This run uses the ASAP7 PDK with modified .lib files. The gates' delay, capacitance and power values were changed, so the results differ from those of the original ASAP7. The other PDK files (.lef, .gds, wire RC) are unchanged.

## config.mk

```make
export PLATFORM = asap7
export DESIGN_NAME = control_sequencer_flat
export DESIGN_NICKNAME = d
export VERILOG_FILES = /design/src/rtl/control_sequencer_if.sv /design/src/rtl/control_sequencer.sv /design/src/flat_wrapper.sv
export SDC_FILE = /design/constraint.sdc
export NUM_CORES = 1
export LEC_CHECK = 0
export BUFFER_PORTS_ARGS = -buffer_cell BUFx4_ASAP7_75t_R
export CAP_MARGIN = 20
export CORE_MARGIN = 1.5
export CORE_UTILIZATION = 35
export CORNER = TC
export DETAILED_ROUTE_END_ITERATION = 8
export SLEW_MARGIN = 20
export SYNTH_ARGS = -nofsm -noshare
export SYNTH_HDL_FRONTEND = slang
export SYNTH_SLANG_ARGS = --single-unit
export TC_NLDM_LIB_FILES = /design/modified/asap7sc7p5t_AO_RVT_TT_nldm_211120.lib /design/modified/asap7sc7p5t_INVBUF_RVT_TT_nldm_220122.lib /design/modified/asap7sc7p5t_OA_RVT_TT_nldm_211120.lib /design/modified/asap7sc7p5t_SIMPLE_RVT_TT_nldm_211120.lib /design/modified/asap7sc7p5t_SEQ_RVT_TT_nldm_220123.lib
export TNS_END_PERCENT = 5
```

## constraint.sdc

```tcl
# times in ps, capacitances in fF
create_clock -name clk -period 344 [get_ports clk]
set_clock_uncertainty 5 [all_clocks]
set_input_delay 68.8 -clock clk [delete_from_list [all_inputs] [get_ports clk]]
set_output_delay 68.8 -clock clk [all_outputs]
set_load 5 [all_outputs]
```

## src/rtl/control_sequencer_if.sv

```systemverilog
// Control-sequencer bus: run/step front panel, IR and flags in; control word and status out.
// The master side is the CPU datapath/front panel; the slave side is the sequencer itself.
interface control_sequencer_if #(
    parameter int DATA_WIDTH = 8
);
    logic                  run;
    logic                  step;
    logic [DATA_WIDTH-1:0] ir;
    logic                  flag_c;
    logic                  flag_z;
    logic [15:0]           ctrl;
    logic [2:0]            tstate;
    logic                  halted;

    modport master (
        output run, step, ir, flag_c, flag_z,
        input  ctrl, tstate, halted
    );

    modport slave (
        input  run, step, ir, flag_c, flag_z,
        output ctrl, tstate, halted
    );
endinterface

```

## src/rtl/control_sequencer.sv

```systemverilog
// Microsequencer for the 8-bit shared-bus CPU: fetch/execute T-state FSM plus the
// opcode/flag decode into the 16-bit control word, changing on posedge for negedge-latching registers.
module control_sequencer #(
    parameter int DATA_WIDTH   = 8,
    parameter int OPCODE_WIDTH = 4
) (
    input  logic               clk,
    input  logic               rst,
    control_sequencer_if.slave bus
);
    localparam logic [15:0] PC_OE    = 16'h0001;
    localparam logic [15:0] PC_STEP  = 16'h0002;
    localparam logic [15:0] PC_IE    = 16'h0004;
    localparam logic [15:0] MAR_IE   = 16'h0008;
    localparam logic [15:0] RAM_OE   = 16'h0010;
    localparam logic [15:0] RAM_IE   = 16'h0020;
    localparam logic [15:0] IR_IE    = 16'h0040;
    localparam logic [15:0] IR_OE    = 16'h0080;
    localparam logic [15:0] A_IE     = 16'h0100;
    localparam logic [15:0] A_OE     = 16'h0200;
    localparam logic [15:0] B_IE     = 16'h0400;
    localparam logic [15:0] ALU_OE   = 16'h0800;
    localparam logic [15:0] ALU_SUB  = 16'h1000;
    localparam logic [15:0] FLAGS_IE = 16'h2000;
    localparam logic [15:0] OUT_IE   = 16'h4000;
    localparam logic [15:0] HLT      = 16'h8000;

    localparam logic [3:0] OP_NOP = 4'h0;
    localparam logic [3:0] OP_LDA = 4'h1;
    localparam logic [3:0] OP_ADD = 4'h2;
    localparam logic [3:0] OP_SUB = 4'h3;
    localparam logic [3:0] OP_STA = 4'h4;
    localparam logic [3:0] OP_LDI = 4'h5;
    localparam logic [3:0] OP_JMP = 4'h6;
    localparam logic [3:0] OP_JC  = 4'h7;
    localparam logic [3:0] OP_JZ  = 4'h8;
    localparam logic [3:0] OP_OUT = 4'hE;
    localparam logic [3:0] OP_HLT = 4'hF;

    typedef enum logic [2:0] {
        F0   = 3'd0,
        F1   = 3'd1,
        E0   = 3'd2,
        E1   = 3'd3,
        E2   = 3'd4,
        HALT = 3'd7
    } state_t;

    state_t                  state;
    state_t                  state_nxt;
    logic                    step_q;
    logic                    adv;
    logic [OPCODE_WIDTH-1:0] opcode;
    logic [OPCODE_WIDTH+3:0] op_ext;
    logic [3:0]              op;
    logic [15:0]             word;
    logic                    unused_bits;

    // Zero-extend before taking the low nibble so any OPCODE_WIDTH decodes cleanly.
    assign opcode      = bus.ir[DATA_WIDTH-1 -: OPCODE_WIDTH];
    assign op_ext      = {4'b0000, opcode};
    assign op          = op_ext[3:0];
    assign unused_bits = ^{bus.ir, op_ext};

    assign adv = bus.run | (bus.step & ~step_q);

    always_ff @(posedge clk or posedge rst) begin
        if (rst) begin
            state  <= F0;
            step_q <= 1'b0;
        end else begin
            step_q <= bus.step;
            if (adv) begin
                state <= state_nxt;
            end
        end
    end

    always_comb begin
        word      = '0;
        state_nxt = F0;
        case (state)
            F0: begin
                word      = PC_OE | MAR_IE;
                state_nxt = F1;
            end
            F1: begin
                word      = RAM_OE | IR_IE | PC_STEP;
                state_nxt = E0;
            end
            E0: begin
                case (op)
                    OP_LDA, OP_ADD, OP_SUB, OP_STA: begin
                        word      = IR_OE | MAR_IE;
                        state_nxt = E1;
                    end
                    OP_LDI: word = IR_OE | A_IE;
                    OP_JMP: word = IR_OE | PC_IE;
                    OP_JC:  word = bus.flag_c ? (IR_OE | PC_IE) : 16'h0000;
                    OP_JZ:  word = bus.flag_z ? (IR_OE | PC_IE) : 16'h0000;
                    OP_OUT: word = A_OE | OUT_IE;
                    OP_HLT: begin
                        word      = HLT;
                        state_nxt = HALT;
                    end
                    default: word = 16'h0000;
                endcase
            end
            E1: begin
                case (op)
                    OP_LDA: word = RAM_OE | A_IE;
                    OP_ADD, OP_SUB: begin
                        word      = RAM_OE | B_IE;
                        state_nxt = E2;
                    end
                    OP_STA: word = A_OE | RAM_IE;
                    default: word = 16'h0000;
                endcase
            end
            E2: begin
                if (op == OP_ADD) begin
                    word = ALU_OE | A_IE | FLAGS_IE;
                end else if (op == OP_SUB) begin
                    word = ALU_OE | A_IE | FLAGS_IE | ALU_SUB;
                end
            end
            HALT: begin
                word      = HLT;
                state_nxt = HALT;
            end
            default: begin
                word      = '0;
                state_nxt = F0;
            end
        endcase
    end

    // Outside HALT the word is gated by adv so nothing on the bus acts while paused.
    always_comb begin
        bus.ctrl = '0;
        if (!rst && (state == HALT || adv)) begin
            bus.ctrl = word;
        end
    end

    assign bus.tstate = state;
    assign bus.halted = (state == HALT);

    // OP_NOP is listed for readability of the decode table; it falls through to default.
    localparam logic [3:0] OP_NOP_ALIAS = OP_NOP;
endmodule
```

## src/flat_wrapper.sv

```systemverilog
// flat-port wrapper written by rule: the top's interface ports become plain ports
module control_sequencer_flat 
#(
    parameter int DATA_WIDTH   = 8,
    parameter int OPCODE_WIDTH = 4
)
  (clk, rst, bus_run, bus_step, bus_ir, bus_flag_c, bus_flag_z, bus_ctrl, bus_tstate, bus_halted);
  control_sequencer_if #(.DATA_WIDTH(DATA_WIDTH)) bus_i ();
  input  logic clk;
  input  logic rst;
  input wire logic [$bits(bus_i.run)-1:0] bus_run;
  input wire logic [$bits(bus_i.step)-1:0] bus_step;
  input wire logic [$bits(bus_i.ir)-1:0] bus_ir;
  input wire logic [$bits(bus_i.flag_c)-1:0] bus_flag_c;
  input wire logic [$bits(bus_i.flag_z)-1:0] bus_flag_z;
  output wire logic [$bits(bus_i.ctrl)-1:0] bus_ctrl;
  output wire logic [$bits(bus_i.tstate)-1:0] bus_tstate;
  output wire logic [$bits(bus_i.halted)-1:0] bus_halted;
  assign bus_i.run = bus_run;
  assign bus_i.step = bus_step;
  assign bus_i.ir = bus_ir;
  assign bus_i.flag_c = bus_flag_c;
  assign bus_i.flag_z = bus_flag_z;
  assign bus_ctrl = bus_i.ctrl;
  assign bus_tstate = bus_i.tstate;
  assign bus_halted = bus_i.halted;
  control_sequencer #(.DATA_WIDTH(DATA_WIDTH), .OPCODE_WIDTH(OPCODE_WIDTH)) u_core (.clk(clk), .rst(rst), .bus(bus_i));
endmodule
```

## asap7_excerpts/config.mk

```make
# Excerpt of asap7/config.mk
# The design's config.mk overrides what is set with ?=.
export DONT_USE_CELLS          = *x1p*_ASAP7* *xp*_ASAP7*
export DONT_USE_CELLS          += SDF* ICG*
export PLACE_DENSITY ?= 0.60
export MIN_ROUTING_LAYER       ?= M2
export MIN_CLK_ROUTING_LAYER   ?= M4
export MAX_ROUTING_LAYER       ?= M7
```

## asap7_excerpts/tech.lef

```lef
# Excerpt of asap7/lef/asap7_tech_1x_201209.lef
LAYER M2
  TYPE ROUTING ;
  DIRECTION HORIZONTAL ;
  WIDTH 0.018 ;
  PITCH 0.045 0.036 ;
END M2
LAYER M3
  TYPE ROUTING ;
  DIRECTION VERTICAL ;
  PITCH 0.036 ;
  WIDTH 0.018 ;
END M3
LAYER M4
  TYPE ROUTING ;
  DIRECTION HORIZONTAL ;
  PITCH 0.048 ;
  WIDTH 0.024 ;
END M4
LAYER M5
  TYPE ROUTING ;
  DIRECTION VERTICAL ;
  PITCH 0.048 ;
  WIDTH 0.024 ;
END M5
LAYER M6
  TYPE ROUTING ;
  DIRECTION HORIZONTAL ;
  PITCH 0.064 ;
  WIDTH 0.032 ;
END M6
LAYER M7
  TYPE ROUTING ;
  DIRECTION VERTICAL ;
  PITCH 0.064 ;
  WIDTH 0.032 ;
  TYPE ROUTING ;
  DIRECTION VERTICAL ;
END M7
# Excerpt of asap7/lef/asap7sc7p5t_28_R_1x_220121a.lef
SITE asap7sc7p5t
  CLASS CORE ;
  SIZE 0.054 BY 0.270 ;
END asap7sc7p5t
```

## asap7_excerpts/setRC.tcl

```tcl
# Excerpt of asap7/setRC.tcl
# Resistance in kohm and capacitance in fF, per um of wire. Final timing uses extracted values instead.
set_layer_rc -layer M2 -resistance 4.62311E-02 -capacitance 1.84542E-01
set_layer_rc -layer M3 -resistance 3.63251E-02 -capacitance 1.53955E-01
set_layer_rc -layer M4 -resistance 2.03083E-02 -capacitance 1.89434E-01
set_layer_rc -layer M5 -resistance 1.93005E-02 -capacitance 1.71593E-01
set_layer_rc -layer M6 -resistance 1.18619E-02 -capacitance 1.76146E-01
set_layer_rc -layer M7 -resistance 1.25311E-02 -capacitance 1.47030E-01
set_wire_rc -signal -resistance 3.23151E-02 -capacitance 1.73323E-01
set_wire_rc -clock -resistance 5.13971E-02 -capacitance 1.44549E-01
```

## asap7_excerpts/modified/cells.lib

```liberty
/* modified .lib (not the original values) */
/* An excerpt, not the whole library; the values are the modified ones that the flow read. It holds,
   for a selection of cell families, the type with the most instances after synthesis of run 1. Some
   cells of the worst setup path after layout of run 1 are included. Delay tables are given for some
   arcs of that path, cut to the rows and columns near its slews and loads. The other tables are
   samples, cut to their first index points. All files have the units and conditions of the first.
   Other cells, attributes and tables are omitted. */
/* /design/modified/asap7sc7p5t_AO_RVT_TT_nldm_211120.lib (modified) */
library (asap7sc7p5t_AO_RVT_TT_nldm_211120) {
  delay_model : table_lookup;
  capacitive_load_unit (1,ff);
  leakage_power_unit : "1pW";
  time_unit : "1ps";
  voltage_unit : "1V";
  input_threshold_pct_fall : 50;
  input_threshold_pct_rise : 50;
  nom_voltage : 0.7;
  output_threshold_pct_fall : 50;
  output_threshold_pct_rise : 50;
  slew_lower_threshold_pct_fall : 10;
  slew_lower_threshold_pct_rise : 10;
  slew_upper_threshold_pct_fall : 90;
  slew_upper_threshold_pct_rise : 90;
  lu_table_template (delay_template_7x7_x1) {
    variable_1 : input_net_transition;
    variable_2 : total_output_net_capacitance;
  }
  power_lut_template (power_template_7x7_x1) {
    variable_1 : input_transition_time;
    variable_2 : total_output_net_capacitance;
  }
  cell (AO21x1_ASAP7_75t_R) {
    area : 0.08748;
    leakage_power () {
      value : 95.8531;
    }
    pin (Y) {
      direction : output;
      function : "(A1 * A2) + (B)";
      timing () {
        related_pin : "A1";
        timing_sense : positive_unate;
        timing_type : combinational;
        cell_rise (delay_template_7x7_x1) {
          index_1 ("5, 10, 20");
          index_2 ("0.72, 1.44, 2.88");
          values ( \
            "15.8188, 18.9236, 24.5654", \
            "16.8699, 19.9732, 25.6098", \
            "18.8007, 21.9073, 27.5553" \
          );
        }
      }
      internal_power () {
        related_pin : "B";
        when : "(!A1 * !A2)";
        rise_power (power_template_7x7_x1) {
          index_1 ("5, 10");
          index_2 ("0.72, 1.44");
          values ( \
            "0.0838898, 0.0872546", \
            "0.080437, 0.0836117" \
          );
        }
      }
    }
    pin (A1) {
      direction : input;
      capacitance : 0.650549;
    }
    pin (A2) {
      direction : input;
      capacitance : 0.666923;
    }
    pin (B) {
      direction : input;
      capacitance : 0.667762;
    }
  }
}
/* /design/modified/asap7sc7p5t_INVBUF_RVT_TT_nldm_220122.lib (modified) */
library (asap7sc7p5t_INVBUF_RVT_TT_nldm_211120) {
  lu_table_template (delay_template_7x7_x1) {
    variable_1 : input_net_transition;
    variable_2 : total_output_net_capacitance;
  }
  cell (BUFx2_ASAP7_75t_R) {
    area : 0.0729;
    leakage_power () {
      value : 121.419;
    }
    pin (Y) {
      direction : output;
      function : "A";
    }
    pin (A) {
      direction : input;
      capacitance : 0.507565;
    }
  }
  cell (BUFx6f_ASAP7_75t_R) {
    area : 0.1458;
    pin (Y) {
      direction : output;
      function : "A";
      timing () {
        related_pin : "A";
        timing_sense : positive_unate;
        timing_type : combinational;
        cell_rise (delay_template_7x7_x1) {
          index_1 ("5, 10, 20");
          index_2 ("2.88, 5.76");
          values ( \
            "19.83, 23.099", \
            "22.1669, 25.4291", \
            "26.6294, 29.8785" \
          );
        }
      }
    }
    pin (A) {
      direction : input;
      capacitance : 1.14273;
    }
  }
  cell (INVx1_ASAP7_75t_R) {
    area : 0.04374;
    leakage_power () {
      value : 29.1605;
    }
    pin (Y) {
      direction : output;
      function : "!A";
    }
    pin (A) {
      direction : input;
      capacitance : 0.650924;
    }
  }
  cell (INVx5_ASAP7_75t_R) {
    area : 0.10206;
    pin (Y) {
      direction : output;
      function : "!A";
      timing () {
        related_pin : "A";
        timing_sense : negative_unate;
        timing_type : combinational;
        cell_rise (delay_template_7x7_x1) {
          index_1 ("20, 40");
          index_2 ("2.88, 5.76");
          values ( \
            "14.6584, 19.2214", \
            "19.5464, 25.9644" \
          );
        }
      }
    }
    pin (A) {
      direction : input;
      capacitance : 3.05286;
    }
  }
}
/* /design/modified/asap7sc7p5t_OA_RVT_TT_nldm_211120.lib (modified) */
library (asap7sc7p5t_OA_RVT_TT_nldm_211120) {
  lu_table_template (delay_template_7x7_x1) {
    variable_1 : input_net_transition;
    variable_2 : total_output_net_capacitance;
  }
  cell (OA21x2_ASAP7_75t_R) {
    area : 0.10206;
    leakage_power () {
      value : 110.25;
    }
    pin (Y) {
      direction : output;
      function : "(A1 * B) + (A2 * B)";
      timing () {
        related_pin : "A2";
        timing_sense : positive_unate;
        timing_type : combinational;
        cell_rise (delay_template_7x7_x1) {
          index_1 ("10, 20, 40");
          index_2 ("1.44, 2.88, 5.76");
          values ( \
            "24.594, 28.7086, 35.8318", \
            "28.0913, 32.2436, 39.3598", \
            "34.1128, 38.322, 45.4912" \
          );
        }
      }
    }
    pin (A1) {
      direction : input;
      capacitance : 0.510309;
    }
    pin (A2) {
      direction : input;
      capacitance : 0.5381;
    }
    pin (B) {
      direction : input;
      capacitance : 0.526842;
    }
  }
}
/* /design/modified/asap7sc7p5t_SIMPLE_RVT_TT_nldm_211120.lib (modified) */
library (asap7sc7p5t_SIMPLE_RVT_TT_nldm_211120) {
  lu_table_template (delay_template_7x7_x1) {
    variable_1 : input_net_transition;
    variable_2 : total_output_net_capacitance;
  }
  power_lut_template (power_template_7x7_x1) {
    variable_1 : input_transition_time;
    variable_2 : total_output_net_capacitance;
  }
  cell (AND3x1_ASAP7_75t_R) {
    area : 0.08748;
    leakage_power () {
      value : 66.5016;
    }
    pin (Y) {
      direction : output;
      function : "(A * B * C)";
      internal_power () {
        related_pin : "C";
        rise_power (power_template_7x7_x1) {
          index_1 ("5, 10, 20");
          index_2 ("0.72, 1.44, 2.88");
          values ( \
            "0.0740353, 0.0772649, 0.080736", \
            "0.0716008, 0.0746823, 0.0781743", \
            "0.0680116, 0.0708074, 0.072542" \
          );
        }
      }
    }
    pin (A) {
      direction : input;
      capacitance : 0.607448;
    }
    pin (B) {
      direction : input;
      capacitance : 0.569605;
    }
    pin (C) {
      direction : input;
      capacitance : 0.568859;
    }
  }
  cell (AND4x2_ASAP7_75t_R) {
    area : 0.11664;
    pin (Y) {
      direction : output;
      function : "(A * B * C * D)";
      timing () {
        related_pin : "A";
        timing_sense : positive_unate;
        timing_type : combinational;
        cell_rise (delay_template_7x7_x1) {
          index_1 ("20, 40");
          index_2 ("1.44, 2.88, 5.76");
          values ( \
            "41.7926, 47.2513, 56.0649", \
            "48.5598, 53.9694, 62.7601" \
          );
        }
      }
    }
    pin (A) {
      direction : input;
      capacitance : 0.611925;
    }
    pin (B) {
      direction : input;
      capacitance : 0.56769;
    }
    pin (C) {
      direction : input;
      capacitance : 0.565143;
    }
    pin (D) {
      direction : input;
      capacitance : 0.58279;
    }
  }
  cell (NAND2x1_ASAP7_75t_R) {
    area : 0.08748;
    leakage_power () {
      value : 83.0243;
    }
    pin (Y) {
      direction : output;
      function : "(!A) + (!B)";
      timing () {
        related_pin : "A";
        timing_sense : negative_unate;
        timing_type : combinational;
        cell_rise (delay_template_7x7_x1) {
          index_1 ("5, 10");
          index_2 ("0.72, 1.44, 2.88");
          values ( \
            "12.5563, 16.143, 23.1386", \
            "14.6319, 18.3363, 25.3086" \
          );
        }
      }
    }
    pin (A) {
      direction : input;
      capacitance : 1.23773;
    }
    pin (B) {
      direction : input;
      capacitance : 1.23791;
    }
  }
  cell (NOR2x1_ASAP7_75t_R) {
    area : 0.08748;
    leakage_power () {
      value : 57.444;
    }
    pin (Y) {
      direction : output;
      function : "(!A * !B)";
      timing () {
        related_pin : "A";
        timing_sense : negative_unate;
        timing_type : combinational;
        cell_rise (delay_template_7x7_x1) {
          index_1 ("5, 10");
          index_2 ("0.72, 1.44");
          values ( \
            "8.26157, 10.759", \
            "9.60001, 12.1172" \
          );
        }
      }
    }
    pin (A) {
      direction : input;
      capacitance : 0.841142;
    }
    pin (B) {
      direction : input;
      capacitance : 0.854431;
    }
  }
  cell (OR2x2_ASAP7_75t_R) {
    area : 0.08748;
    leakage_power () {
      value : 115.643;
    }
    pin (Y) {
      direction : output;
      function : "(A) + (B)";
    }
    pin (A) {
      direction : input;
      capacitance : 0.526986;
    }
    pin (B) {
      direction : input;
      capacitance : 0.541595;
    }
  }
  cell (OR3x2_ASAP7_75t_R) {
    area : 0.10206;
    pin (Y) {
      direction : output;
      function : "(A) + (B) + (C)";
      timing () {
        related_pin : "B";
        timing_sense : positive_unate;
        timing_type : combinational;
        cell_fall (delay_template_7x7_x1) {
          index_1 ("20, 40");
          index_2 ("2.88, 5.76, 11.52");
          values ( \
            "51.5926, 59.7488, 73.3531", \
            "57.556, 65.7005, 79.2375" \
          );
        }
      }
    }
    pin (A) {
      direction : input;
      capacitance : 0.615118;
    }
    pin (B) {
      direction : input;
      capacitance : 0.573156;
    }
    pin (C) {
      direction : input;
      capacitance : 0.603689;
    }
  }
  cell (TIEHIx1_ASAP7_75t_R) {
    area : 0.04374;
    leakage_power () {
      value : 0.84176;
    }
    pin (H) {
      direction : output;
      function : "1";
    }
  }
}
/* /design/modified/asap7sc7p5t_SEQ_RVT_TT_nldm_220123.lib (modified) */
library (asap7sc7p5t_SEQ_RVT_TT_nldm_220123) {
  lu_table_template (delay_template_7x7) {
    variable_1 : input_net_transition;
    variable_2 : total_output_net_capacitance;
  }
  power_lut_template (passive_power_template_7x1) {
    variable_1 : input_transition_time;
  }
  cell (DFFASRHQNx1_ASAP7_75t_R) {
    area : 0.37908;
    leakage_power () {
      value : 144.278;
    }
    pin (QN) {
      direction : output;
      function : "IQN";
      timing () {
        related_pin : "CLK";
        timing_sense : non_unate;
        timing_type : rising_edge;
        cell_fall (delay_template_7x7) {
          index_1 ("10, 20");
          index_2 ("1.44, 2.88, 5.76, 11.52");
          values ( \
            "51.4778, 59.293, 70.8421, 89.4348", \
            "54.3665, 62.1833, 73.7344, 92.3287" \
          );
        }
      }
    }
    pin (CLK) {
      direction : input;
      capacitance : 0.45827;
      internal_power () {
        when : "(!D * !RESETN * !SETN * !QN)";
        rise_power (passive_power_template_7x1) {
          index_1 ("5, 10");
          values ( \
            "0.245653, 0.242979" \
          );
        }
      }
    }
    pin (D) {
      direction : input;
      capacitance : 0.556062;
    }
    pin (RESETN) {
      direction : input;
      capacitance : 0.732392;
    }
    pin (SETN) {
      direction : input;
      capacitance : 1.06866;
    }
    ff (IQN,IQNN) {
      clear : "!SETN";
      clocked_on : "CLK";
      next_state : "!D";
      preset : "!RESETN";
    }
  }
}
```

The following results are with the modified .lib, not the original.
### Use of the excerpt's cells after synthesis of run 1

Instances and area:

| cell type | number | area (um^2) |
|---|---|---|
| AND3x1 | 9 | 0.787 |
| AO21x1 | 8 | 0.700 |
| NOR2x1 | 7 | 0.612 |
| AND4x2 | 6 | 0.700 |
| BUFx2 | 5 | 0.364 |
| INVx1 | 5 | 0.219 |
| DFFASRHQNx1 | 4 | 1.516 |
| NAND2x1 | 4 | 0.350 |
| OA21x2 | 3 | 0.306 |
| BUFx6f | 2 | 0.292 |
| OR2x2 | 2 | 0.175 |
| INVx5 | 1 | 0.102 |
| OR3x2 | 1 | 0.102 |
| TIEHIx1 | 1 | 0.044 |
| other types (11) | 22 | 2.274 |
| total | 80 | 8.544 |

### Worst setup path after layout of run 1, arc by arc

Loads are pin plus wire capacitance. Wire resistance can move a delay away from a plain table lookup.

| start of the path | value |
|---|---|
| path kind | register to output |
| launch clock arrival | 48.4 ps |

Arc by arc:

| cell type | arc | edge in and out | input wire delay (ps) | slew at the input (ps) | fanout | output load (fF) | cell delay (ps) |
|---|---|---|---|---|---|---|---|
| DFFASRHQNx1 | CLK to QN | rise to fall | 0.0 | 13.4 | 3 | 3.79 | 63.7 |
| OR3x2 | B to Y | fall to fall | 0.5 | 39.2 | 2 | 3.93 | 60.1 |
| INVx5 | A to Y | fall to rise | 0.5 | 29.6 | 2 | 1.61 | 14.6 |
| OA21x2 | A2 to Y | rise to rise | 0.1 | 15.4 | 5 | 3.46 | 31.9 |
| AND4x2 | A to Y | rise to rise | 0.2 | 23.8 | 1 | 1.29 | 42.5 |
| BUFx6f | A to Y | rise to rise | 0.1 | 18.3 | 1 | 5.15 | 28.2 |

| end of the path | value |
|---|---|
| data arrival time | 291.4 ps |
| data required time | 270.2 ps |
| path slack | -21.2 ps |

The following results are with the modified .lib, not the original.
==> impl_metrics.json, run 1 <==
{
  "rr_startpoint": "u_core.bus.tstate[2]$_DFFE_PP0P_",
  "r2r_end": "u_core.bus.tstate[1]$_DFFE_PP0P_",
  "fin_crit_sh": 1.06,
  "layout.cells.non_filler": 167,
  "m3_wirelength_um": 111,
  "die_y_um": 7.94,
  "io_pins": 34,
  "antenna_left": 0,
  "async_flop_share": 1.00,
  "grt-ovfl-total": 0,
  "grt_usage": 0.0502,
  "r2r_cells": 6,
  "port_buffers": 29,
  "setup_viol": 14,
  "fin_tns_setup_ps": -173,
  "cts_tree": "built",
  "finalWirelength_um": 242,
  "dieArea_sq_um": 63.0,
  "top_usage_layer": "M2",
  "min_period_ps": 365,
  "slew_headroom": 0.855,
  "start_util": 0.379,
  "synth_top_area_cell": "DFFASRHQNx1",
  "synth_top_area_share": 0.177,
  "hold_slack_ps": 61.1,
  "synth-warning-count": 1,
  "layout_setup_ws_ps": -21.2,
  "synth_area_leaders": "DFFASRHQNx1, AND3x1, AND4x1",
  "post-route-drc-count": 0,
  "layout.cell_area.non_filler_sq_um": 15.3,
  "grt_use_m3": 0.0915,
  "min_from": "bus_step",
  "use_m2": 0.108,
  "drt_iter0_markers": 19,
  "n_antenna_cell": 0,
  "avgSynthCellArea_sq_um": 0.107,
  "std_cell_rows": 17,
  "path_clk_slew_ps": 13,
  "hp-class": "primary input to register",
  "layout_common_cells": "BUFx3, BUFx6f, BUFx4",
  "htreeDepth": 1,
  "crit_path_max_fanout": 5,
  "hold_path_depth": 2,
  "m4_usage": 0.0287,
  "r2r_setup_slack_ps": 95,
  "endpoint_kind": "primary output",
  "m2Wirelength_um": 92,
  "dpl.cell_count": 160,
  "grt_max_degree": 8,
  "hpwl_um": 210,
  "finalMaxSlewViolations": 0,
  "tightest_slew_ps": 46.3,
  "placed_area_sq_um": 13.9,
  "clock_sinks": 4,
  "status": "finished, violations left",
  "fin_nets": 149,
  "vias": 972,
  "min_to": "u_core.step_q$_DFF_PP0_",
  "powerDensity_nw_per_um2": 8450,
  "first_pass_iters": 2,
  "max-vdd-ir-drop_mv": 3.04,
  "place_congestion": 0.523,
  "ys_seq_area_frac": 0.177,
  "place_ws_ps": -3.51,
  "numCtsBuffers": 3,
  "start_kind": "register",
  "post_drt_wl_per_cell_um": 1.45,
  "hold_viol": 0,
  "ys_ff_latch": 4,
  "total_power_uw": 129,
  "cts_max_path_buffers": 2,
  "cap_violations": 0,
  "grt_setup_unrepaired": "true",
  "drive_gt1_frac": 0.617,
  "grt_pass1_wl_um": 395,
  "coreArea_sq_um": 22.6,
  "first_global_vias": 889,
  "worst_ep_arrival_time_ps": 291,
  "via_per_inst": 5.82,
  "p_leak_nw": 14.7,
  "utilization": 0.676,
  "final_common_cell": "BUFx3",
  "clk_latency_ps": 48,
  "die_width_um": 7.94,
  "crit_start": "u_core.bus.tstate[2]$_DFFE_PP0P_",
  "synthesis.area_sq_um": 8.54,
  "fmax_mhz": 2740,
  "cts_root_buffer": "BUFx2",
  "crit_type": "register to primary output",
  "syn_to_final_growth_pct": 78.5,
  "synth_cell_types": 25,
  "wl_m4_um": 27,
  "ys.flop_type": "DFFASRHQNx1",
  "cp_data_required_time_ps": 270,
  "violations": "negative setup slack",
  "synth_cells": 80
}
[cell usage after synthesis, types with 2 or more instances]
| cell | instances |
|---|---|
| AND2x2 | 4 |
| AND3x1 | 9 |
| AND4x1 | 7 |
| AND4x2 | 6 |
| AO21x1 | 8 |
| AOI21x1 | 2 |
| BUFx2 | 5 |
| BUFx6f | 2 |
| DFFASRHQNx1 | 4 |
| INVx1 | 5 |
| NAND2x1 | 4 |
| NOR2x1 | 7 |
| OA21x2 | 3 |
| OR2x2 | 2 |
| OR3x1 | 2 |
[where the power goes]
| group | internal [mW] | switching [mW] | total (mW) |
|---|---|---|---|
| Clock | 0.00531 | 0.00548 | 0.0108 |
| Sequential | 0.0164 | 0.00609 | 0.0224 |
| Combinational | 0.0400 | 0.0557 | 0.0957 |
| Total | 0.0617 | 0.0673 | 0.129 |
[layer usage]
metal  up-vias  part of all wire
M1         384                 -
M2         497              0.38
M3          70              0.46
M4          21              0.11
M5           0             0.045
M6           0                 0
M7           -                 0
[kinds of logic after synthesis]
group	Yosys count	synth area share
AOI/OAI and AO/OA	16	0.200
buffers and inverters	16	0.140
DFF	4	0.177
other	1	0.00512
and+or+nand+nor	43	0.478
[worst max-delay path by stage]
stage	endpoint	cells past startpoint
after global routing	bus_ctrl[0]	5
final	bus_ctrl[0]	5
after global placement	bus_ctrl[7]	6
after floorplan	bus_ctrl[9]	5
after detailed placement	bus_ctrl[7]	6
after CTS	bus_ctrl[0]	5
[sequential cells by signal (all words and copies together) (netlist names)]
name	cells
u_core.bus.tstate	3
u_core.step_q	1
[critical path, cell delays in order, from the launching register on]
cell	delay, ps
DFFASRHQNx1	64
OR3x2	60
INVx5	15
OA21x2	32
AND4x2	42
BUFx6f	28
[layout make-up]
type,instances,area (sq um)
Sequential cell,4,1.52
Inverter,8,0.467
Multi-Input combinational cell,59,5.82
Clock buffer,3,0.219
Tap cell,34,0.991
Fill cell,147,7.30
Tie cell,4,0.175
Timing Repair Buffer,55,6.07
[what timing repair did]
action                     4_1_cts  5_1_grt
pin swaps                       12        2
setup buffers                    4        0
hold buffers                     0        0
setup endpoints to repair       16       16
resized for setup               32        2
Power figures use the tool's default switching activity.
==> run 2: changes to the inputs <==
==> constraint.sdc (replaced) <==
# times in ps, capacitances in fF
create_clock -name clk -period 370 [get_ports clk]
set_clock_uncertainty 5 [all_clocks]
set_input_delay 74 -clock clk [delete_from_list [all_inputs] [get_ports clk]]
set_output_delay 74 -clock clk [all_outputs]
set_load 5 [all_outputs]
The following results are with the modified .lib, not the original.
==> run 2 against run 1 <==
- the run still ends with negative setup slack unresolved
- total power decreased by 11%
- critical path depth unchanged
- sequential power fell by 8%
- sequential cell count unchanged
- die area did not move
- non-clock buffer count decreased by 13
- sequential share of layout area up 1.3 points
- clock-buffer cell count is the same
- register-to-register slack improved by 49 ps
- global-route usage shrank 0.28 points
- first-iteration DRC count rose by 42%
- critical path type unchanged
- largest cell class is now multi-input gates
- largest power group unchanged
- highest routed layer unchanged
==> impl_metrics.json, run 2 (same netlist as run 1, synthesis figures left out) <==
{
  "hpwl_um": 193,
  "first_global_vias": 853,
  "post_drt_wl_per_cell_um": 1.50,
  "largest_register_ff_count": 3,
  "grt_max_degree": 10,
  "hp-class": "primary input to register",
  "m2Wirelength_um": 95,
  "n_antenna_cell": 0,
  "crit_type": "register to primary output",
  "clock_sinks": 4,
  "fin_crit_sh": 1.00,
  "htreeDepth": 1,
  "crit_path_max_fanout": 5,
  "m3_wirelength_um": 99,
  "fin_tns_setup_ps": -2.81,
  "tightest_slew_ps": 54.0,
  "hold_viol": 0,
  "p_leak_nw": 11.3,
  "regArea_sq_um": 1.52,
  "post-route-drc-count": 0,
  "first_pass_iters": 2,
  "max-vdd-ir-drop_mv": 3.40,
  "grt_usage": 0.0474,
  "setup_viol": 3,
  "die_width_um": 7.94,
  "layout.cell_area.non_filler_sq_um": 13.5,
  "via_per_inst": 5.55,
  "grt_setup_unrepaired": "true",
  "syn_to_final_growth_pct": 58.5,
  "clk_latency_ps": 48,
  "coreArea_sq_um": 22.6,
  "fin_nets": 136,
  "numCtsBuffers": 3,
  "die_y_um": 7.94,
  "violations": "negative setup slack",
  "min_period_ps": 371,
  "vias": 855,
  "nFillCells": 147,
  "drive_gt1_frac": 0.567,
  "rr_startpoint": "u_core.bus.tstate[1]$_DFFE_PP0P_",
  "min_from": "bus_step",
  "antenna_left": 0,
  "place_congestion": 0.492,
  "cts_max_path_buffers": 2,
  "cp_data_required_time_ps": 291,
  "crit_start": "u_core.bus.tstate[2]$_DFFE_PP0P_",
  "cts_tree": "built",
  "powerDensity_nw_per_um2": 8500,
  "layout_common_cells": "BUFx4, BUFx3, AND3x1, AO21x1",
  "fmax_mhz": 2690,
  "start_util": 0.379,
  "multiInputGateArea_sq_um": 5.80,
  "layout_setup_ws_ps": -1.16,
  "std_cell_rows": 17,
  "final_common_cell": "BUFx4",
  "status": "finished, violations left",
  "total_power_uw": 115,
  "start_kind": "register",
  "grt-ovfl-total": 0,
  "finalMaxSlewViolations": 0,
  "path_clk_slew_ps": 13,
  "cts_root_buffer": "BUFx2",
  "port_buffers": 29,
  "grt_pass1_wl_um": 380,
  "placed_area_sq_um": 12.8,
  "worst_ep_arrival_time_ps": 292,
  "wl_m4_um": 19,
  "drt_iter0_markers": 27,
  "dieArea_sq_um": 63.0,
  "cap_violations": 0,
  "io_pins": 34,
  "cts_hold_buf": 0,
  "finalWirelength_um": 231,
  "endpoint_kind": "primary output",
  "slew_headroom": 0.831
}
run 2: changes by cell type in the layout (fill, tap and decap cells not counted):
cell / delta
AND3x2: -1
BUFx6f: -13
BUFx3: -12
AND3x1: +1
BUFx4: +10
BUFx4f: +2
run 2: where the power goes:
part | switching [mW] | total (mW) | internal, mW
combinational | 0.0512 | 0.0847 | 0.0335
clock | 0.00497 | 0.00990 | 0.00493
sequential | 0.00538 | 0.0206 | 0.0152
total | 0.0615 | 0.115 | 0.0537
run 2: per-stage QoR:
stage                     hold WS [ps]  cells  worst slack (ps)   util
after floorplan                   58.1     83              26.5      -
after global placement            82.3    148              7.86  0.566
after detailed placement          83.3    148              8.41  0.566
after CTS                         42.2    154             -1.35  0.599
after global routing              39.8    154             -9.08  0.601
final                             42.4    154             -1.16  0.601
run 2: final timing paths:
kind / to / slack [ps] / cells after the start
worst max-delay path: bus_ctrl[4] / -1 / 5
worst min-delay path: u_core.step_q$_DFF_PP0_ / 42 / 1
worst max register to register: u_core.bus.tstate[2]$_DFFE_PP0P_ / 144 / 5
worst min register to register: u_core.bus.tstate[0]$_DFFE_PP0P_ / 83 / 3
max in group asynchronous: u_core.bus.tstate[0]$_DFFE_PP0P_ / 274 / 3
min in group asynchronous: u_core.bus.tstate[2]$_DFFE_PP0P_ / 69 / 3
run 2: critical path, cell delays in order, from the launching register on:
cell and delay (ps):
DFFASRHQNx1 64, OR3x2 60, INVx5 14, OA21x2 32
AND4x2 44, BUFx6f 28
run 2: final cells by class:
type / count / area share
Clock buffer: 3 / 0.0161
Inverter: 8 / 0.0344
Multi-Input combinational cell: 59 / 0.428
Sequential cell: 4 / 0.112
Tap cell: 34 / 0.0732
Tie cell: 4 / 0.0129
Timing Repair Buffer: 42 / 0.323
run 2: what timing repair did:
item,4_1_cts,5_1_grt
endpoints found under the hold margin,0,0
endpoints found under the setup margin,6,7
gates resized for setup,11,2
setup buffers,3,0
cloned,0,0
pin swaps,2,0
run 2: routing by layer:
| metal | GRT usage | part of all wire | vias to the layer above |
|---|---|---|---|
| M1 | - | - | 358 |
| M6 | 0 | 0 | 0 |
| M4 | 0.0212 | 0.082 | 21 |
| M2 | 0.105 | 0.41 | 426 |
| M5 | 0.0208 | 0.069 | 0 |
| M7 | 0 | 0 | - |
| M3 | 0.0848 | 0.43 | 50 |
==> run 3: changes to the inputs <==
--- a/config.mk
+++ b/config.mk
@@ -5,12 +5,12 @@
 export SDC_FILE = /design/constraint.sdc
 export NUM_CORES = 1
 export LEC_CHECK = 0
-export BUFFER_PORTS_ARGS = -buffer_cell BUFx4_ASAP7_75t_R
 export CAP_MARGIN = 20
-export CORE_MARGIN = 1.5
-export CORE_UTILIZATION = 35
+export CORE_MARGIN = 1
+export CORE_UTILIZATION = 45
 export CORNER = TC
 export DETAILED_ROUTE_END_ITERATION = 8
+export DONT_BUFFER_PORTS = 1
 export SLEW_MARGIN = 20
 export SYNTH_ARGS = -nofsm -noshare
 export SYNTH_HDL_FRONTEND = slang
The following results are with the modified .lib, not the original.
==> run 3 against run 2 <==
- the run now ends clean
- die area shrank 36%
- sequential power decreased by 12%
- clock-buffer cell count unchanged
- worst setup slack better by 1.7 ps
- worst hold slack got worse by 34 ps
- non-clock buffer count shrank 33
- sequential share of layout area grew 4.2 points
- utilization decreased by 3.7 points
- clock power hardly changed
- register-to-register slack got worse by 33 ps
- critical path depth down 1
- critical endpoint is now bus_ctrl[0]
- cell area shrank 27%
==> impl_metrics.json, run 3 (same netlist as run 1, synthesis figures left out) <==
{
  "htreeDepth": 1,
  "die_width_um": 6.36,
  "largest_register_ff_count": 3,
  "p_sw_uw": 55.4,
  "grt-ovfl-total": 0,
  "first_pass_iters": 2,
  "cap_violations": 0,
  "setup_viol": 0,
  "fin_nets": 103,
  "clock_power_share": 0.102,
  "swShare": 0.563,
  "hpwl_um": 156,
  "layout_common_cells": "BUFx3, AND3x1, NOR2x1, AO21x1, AND4x2",
  "path_clk_slew_ps": 13,
  "finalMaxSlewViolations": 0,
  "powerDensity_nw_per_um2": 9980,
  "cpMaxStageDelayCell": "DFFASRHQNx1",
  "pwr-share-seq": 0.184,
  "worst_path_largest_cell_delay_ps": 61,
  "r2r_end": "u_core.bus.tstate[1]$_DFFE_PP0P_",
  "worst_ep_arrival_time_ps": 290,
  "fin_tns_setup_ps": 0,
  "min_period_ps": 369,
  "clock_sinks": 4,
  "cts_hold_buf": 0,
  "coreArea_sq_um": 17.5,
  "m2Wirelength_um": 71,
  "final_common_cell": "BUFx3",
  "post_drt_wl_per_cell_um": 1.67,
  "finalWirelength_um": 195,
  "start_util": 0.488,
  "max-vdd-ir-drop_mv": 1.94,
  "antenna_left": 0,
  "via_per_inst": 6.66,
  "n_antenna_cell": 0,
  "critPathTopFamily": "simple AND/OR/NAND/NOR gates",
  "p_leak_nw": 5.78,
  "grt_setup_unrepaired": "true",
  "fmax_mhz": 2710,
  "path_cells": "OR3x2 -> INVx5 -> OA21x2 -> AND4x2",
  "grt_usage": 0.0627,
  "io_pins": 34,
  "drt_iter0_markers": 15,
  "status": "complete, no violations",
  "rr_startpoint": "u_core.bus.tstate[0]$_DFFE_PP0P_",
  "crit_path_max_fanout": 5,
  "place_congestion": 0.513,
  "endpoint_kind": "primary output",
  "worst-path-buf-inv": 1,
  "syn_to_final_growth_pct": 15.4,
  "dieArea_sq_um": 40.4,
  "r2r_setup_slack_ps": 111,
  "hold_slack_ps": 8.24,
  "post-route-drc-count": 0,
  "crit_type": "register to primary output",
  "hp-class": "primary input to async pin",
  "start_kind": "register",
  "first_global_vias": 746,
  "m3_wirelength_um": 85,
  "wl_m4_um": 25,
  "die_y_um": 6.36,
  "hold_viol": 0,
  "clk_latency_ps": 48,
  "drive_gt1_frac": 0.414,
  "fin_crit_sh": 0.998,
  "r2r_cells": 6,
  "nFillCells": 115,
  "cts_tree": "built",
  "grt_max_degree": 12,
  "tightest_slew_ps": 48.8,
  "vias": 779,
  "numCtsBuffers": 3,
  "grt_pass1_wl_um": 324,
  "combPwrFrac": 0.714,
  "cts_root_buffer": "BUFx2",
  "slew_headroom": 0.847,
  "cp_data_required_time_ps": 291,
  "port_buffers": 0,
  "std_cell_rows": 15,
  "cts_max_path_buffers": 2,
  "power.internal_uw": 43.0
}
## run 3: power by group through the flow
stage                     clock network [mW]  registers (mW)  logic [mW]
after floorplan                            0          0.0178      0.0632
after global placement                     0          0.0182      0.0694
after detailed placement                   0          0.0183      0.0697
after CTS                             0.0102          0.0181      0.0699
after global routing                  0.0110          0.0185      0.0738
final                                 0.0100          0.0181      0.0702
## run 3: how the worst max path moves through the flow
stage,startpoint,to,slack [ps],cells past startpoint
final,u_core.bus.tstate[2]$_DFFE_PP0P_,bus_ctrl[0],0.6,4
after global routing,u_core.bus.tstate[2]$_DFFE_PP0P_,bus_ctrl[4],-7,4
after CTS,u_core.bus.tstate[2]$_DFFE_PP0P_,bus_ctrl[0],0.6,4
after detailed placement,bus_step,bus_ctrl[7],34,4
after global placement,bus_step,bus_ctrl[7],33,4
after floorplan,bus_ir[5],bus_ctrl[9],27,5
## run 3: layout make-up
cell class                      instances  area [sq um]  area share
Tie cell                                4         0.175      0.0178
Timing Repair Buffer                    9         0.787      0.0799
Sequential cell                         4          1.52       0.154
Inverter                                8         0.452      0.0459
Clock buffer                            3         0.219      0.0222
Tap cell                               30         0.875      0.0888
Multi-Input combinational cell         59          5.83       0.592
## run 3: worst reg2reg max path, stage by stage, from the launching register on
cell and delay [ps]:
DFFASRHQNx1 56, BUFx3 41, INVx1 22, BUFx3 41
AND4x1 41, AO21x1 18, AO211x2 22
## run 3: through the flow
stage / cells / setup WS (ps) / power, mW / utilization / instance area (sq um)
3_5_place_dp: 114 / 33.6 / 0.0881 / 0.548 / 9.59
6_report: 117 / 0.569 / 0.0984 / 0.563 / 9.86
5_1_grt: 117 / -7.45 / 0.103 / 0.563 / 9.86
4_1_cts: 117 / 0.625 / 0.0982 / 0.562 / 9.83
2_1_floorplan: 83 / 26.5 / 0.0809 / - / 8.68
3_3_place_gp: 114 / 32.9 / 0.0876 / 0.548 / 9.59
## run 3: what timing repair did
action                                  4_1_cts  5_1_grt
gates cloned                                  0        0
pin swaps                                     0        2
resized for setup                             1        2
endpoints found under the setup margin        1        6
setup buffers                                 0        0
## run 3: metal layers
layer	track usage	part of all wire
M2	0.138	0.36
M3	0.107	0.44
M4	0.0433	0.13
M5	0.0221	0.062
M6	0	0
M7	0	0
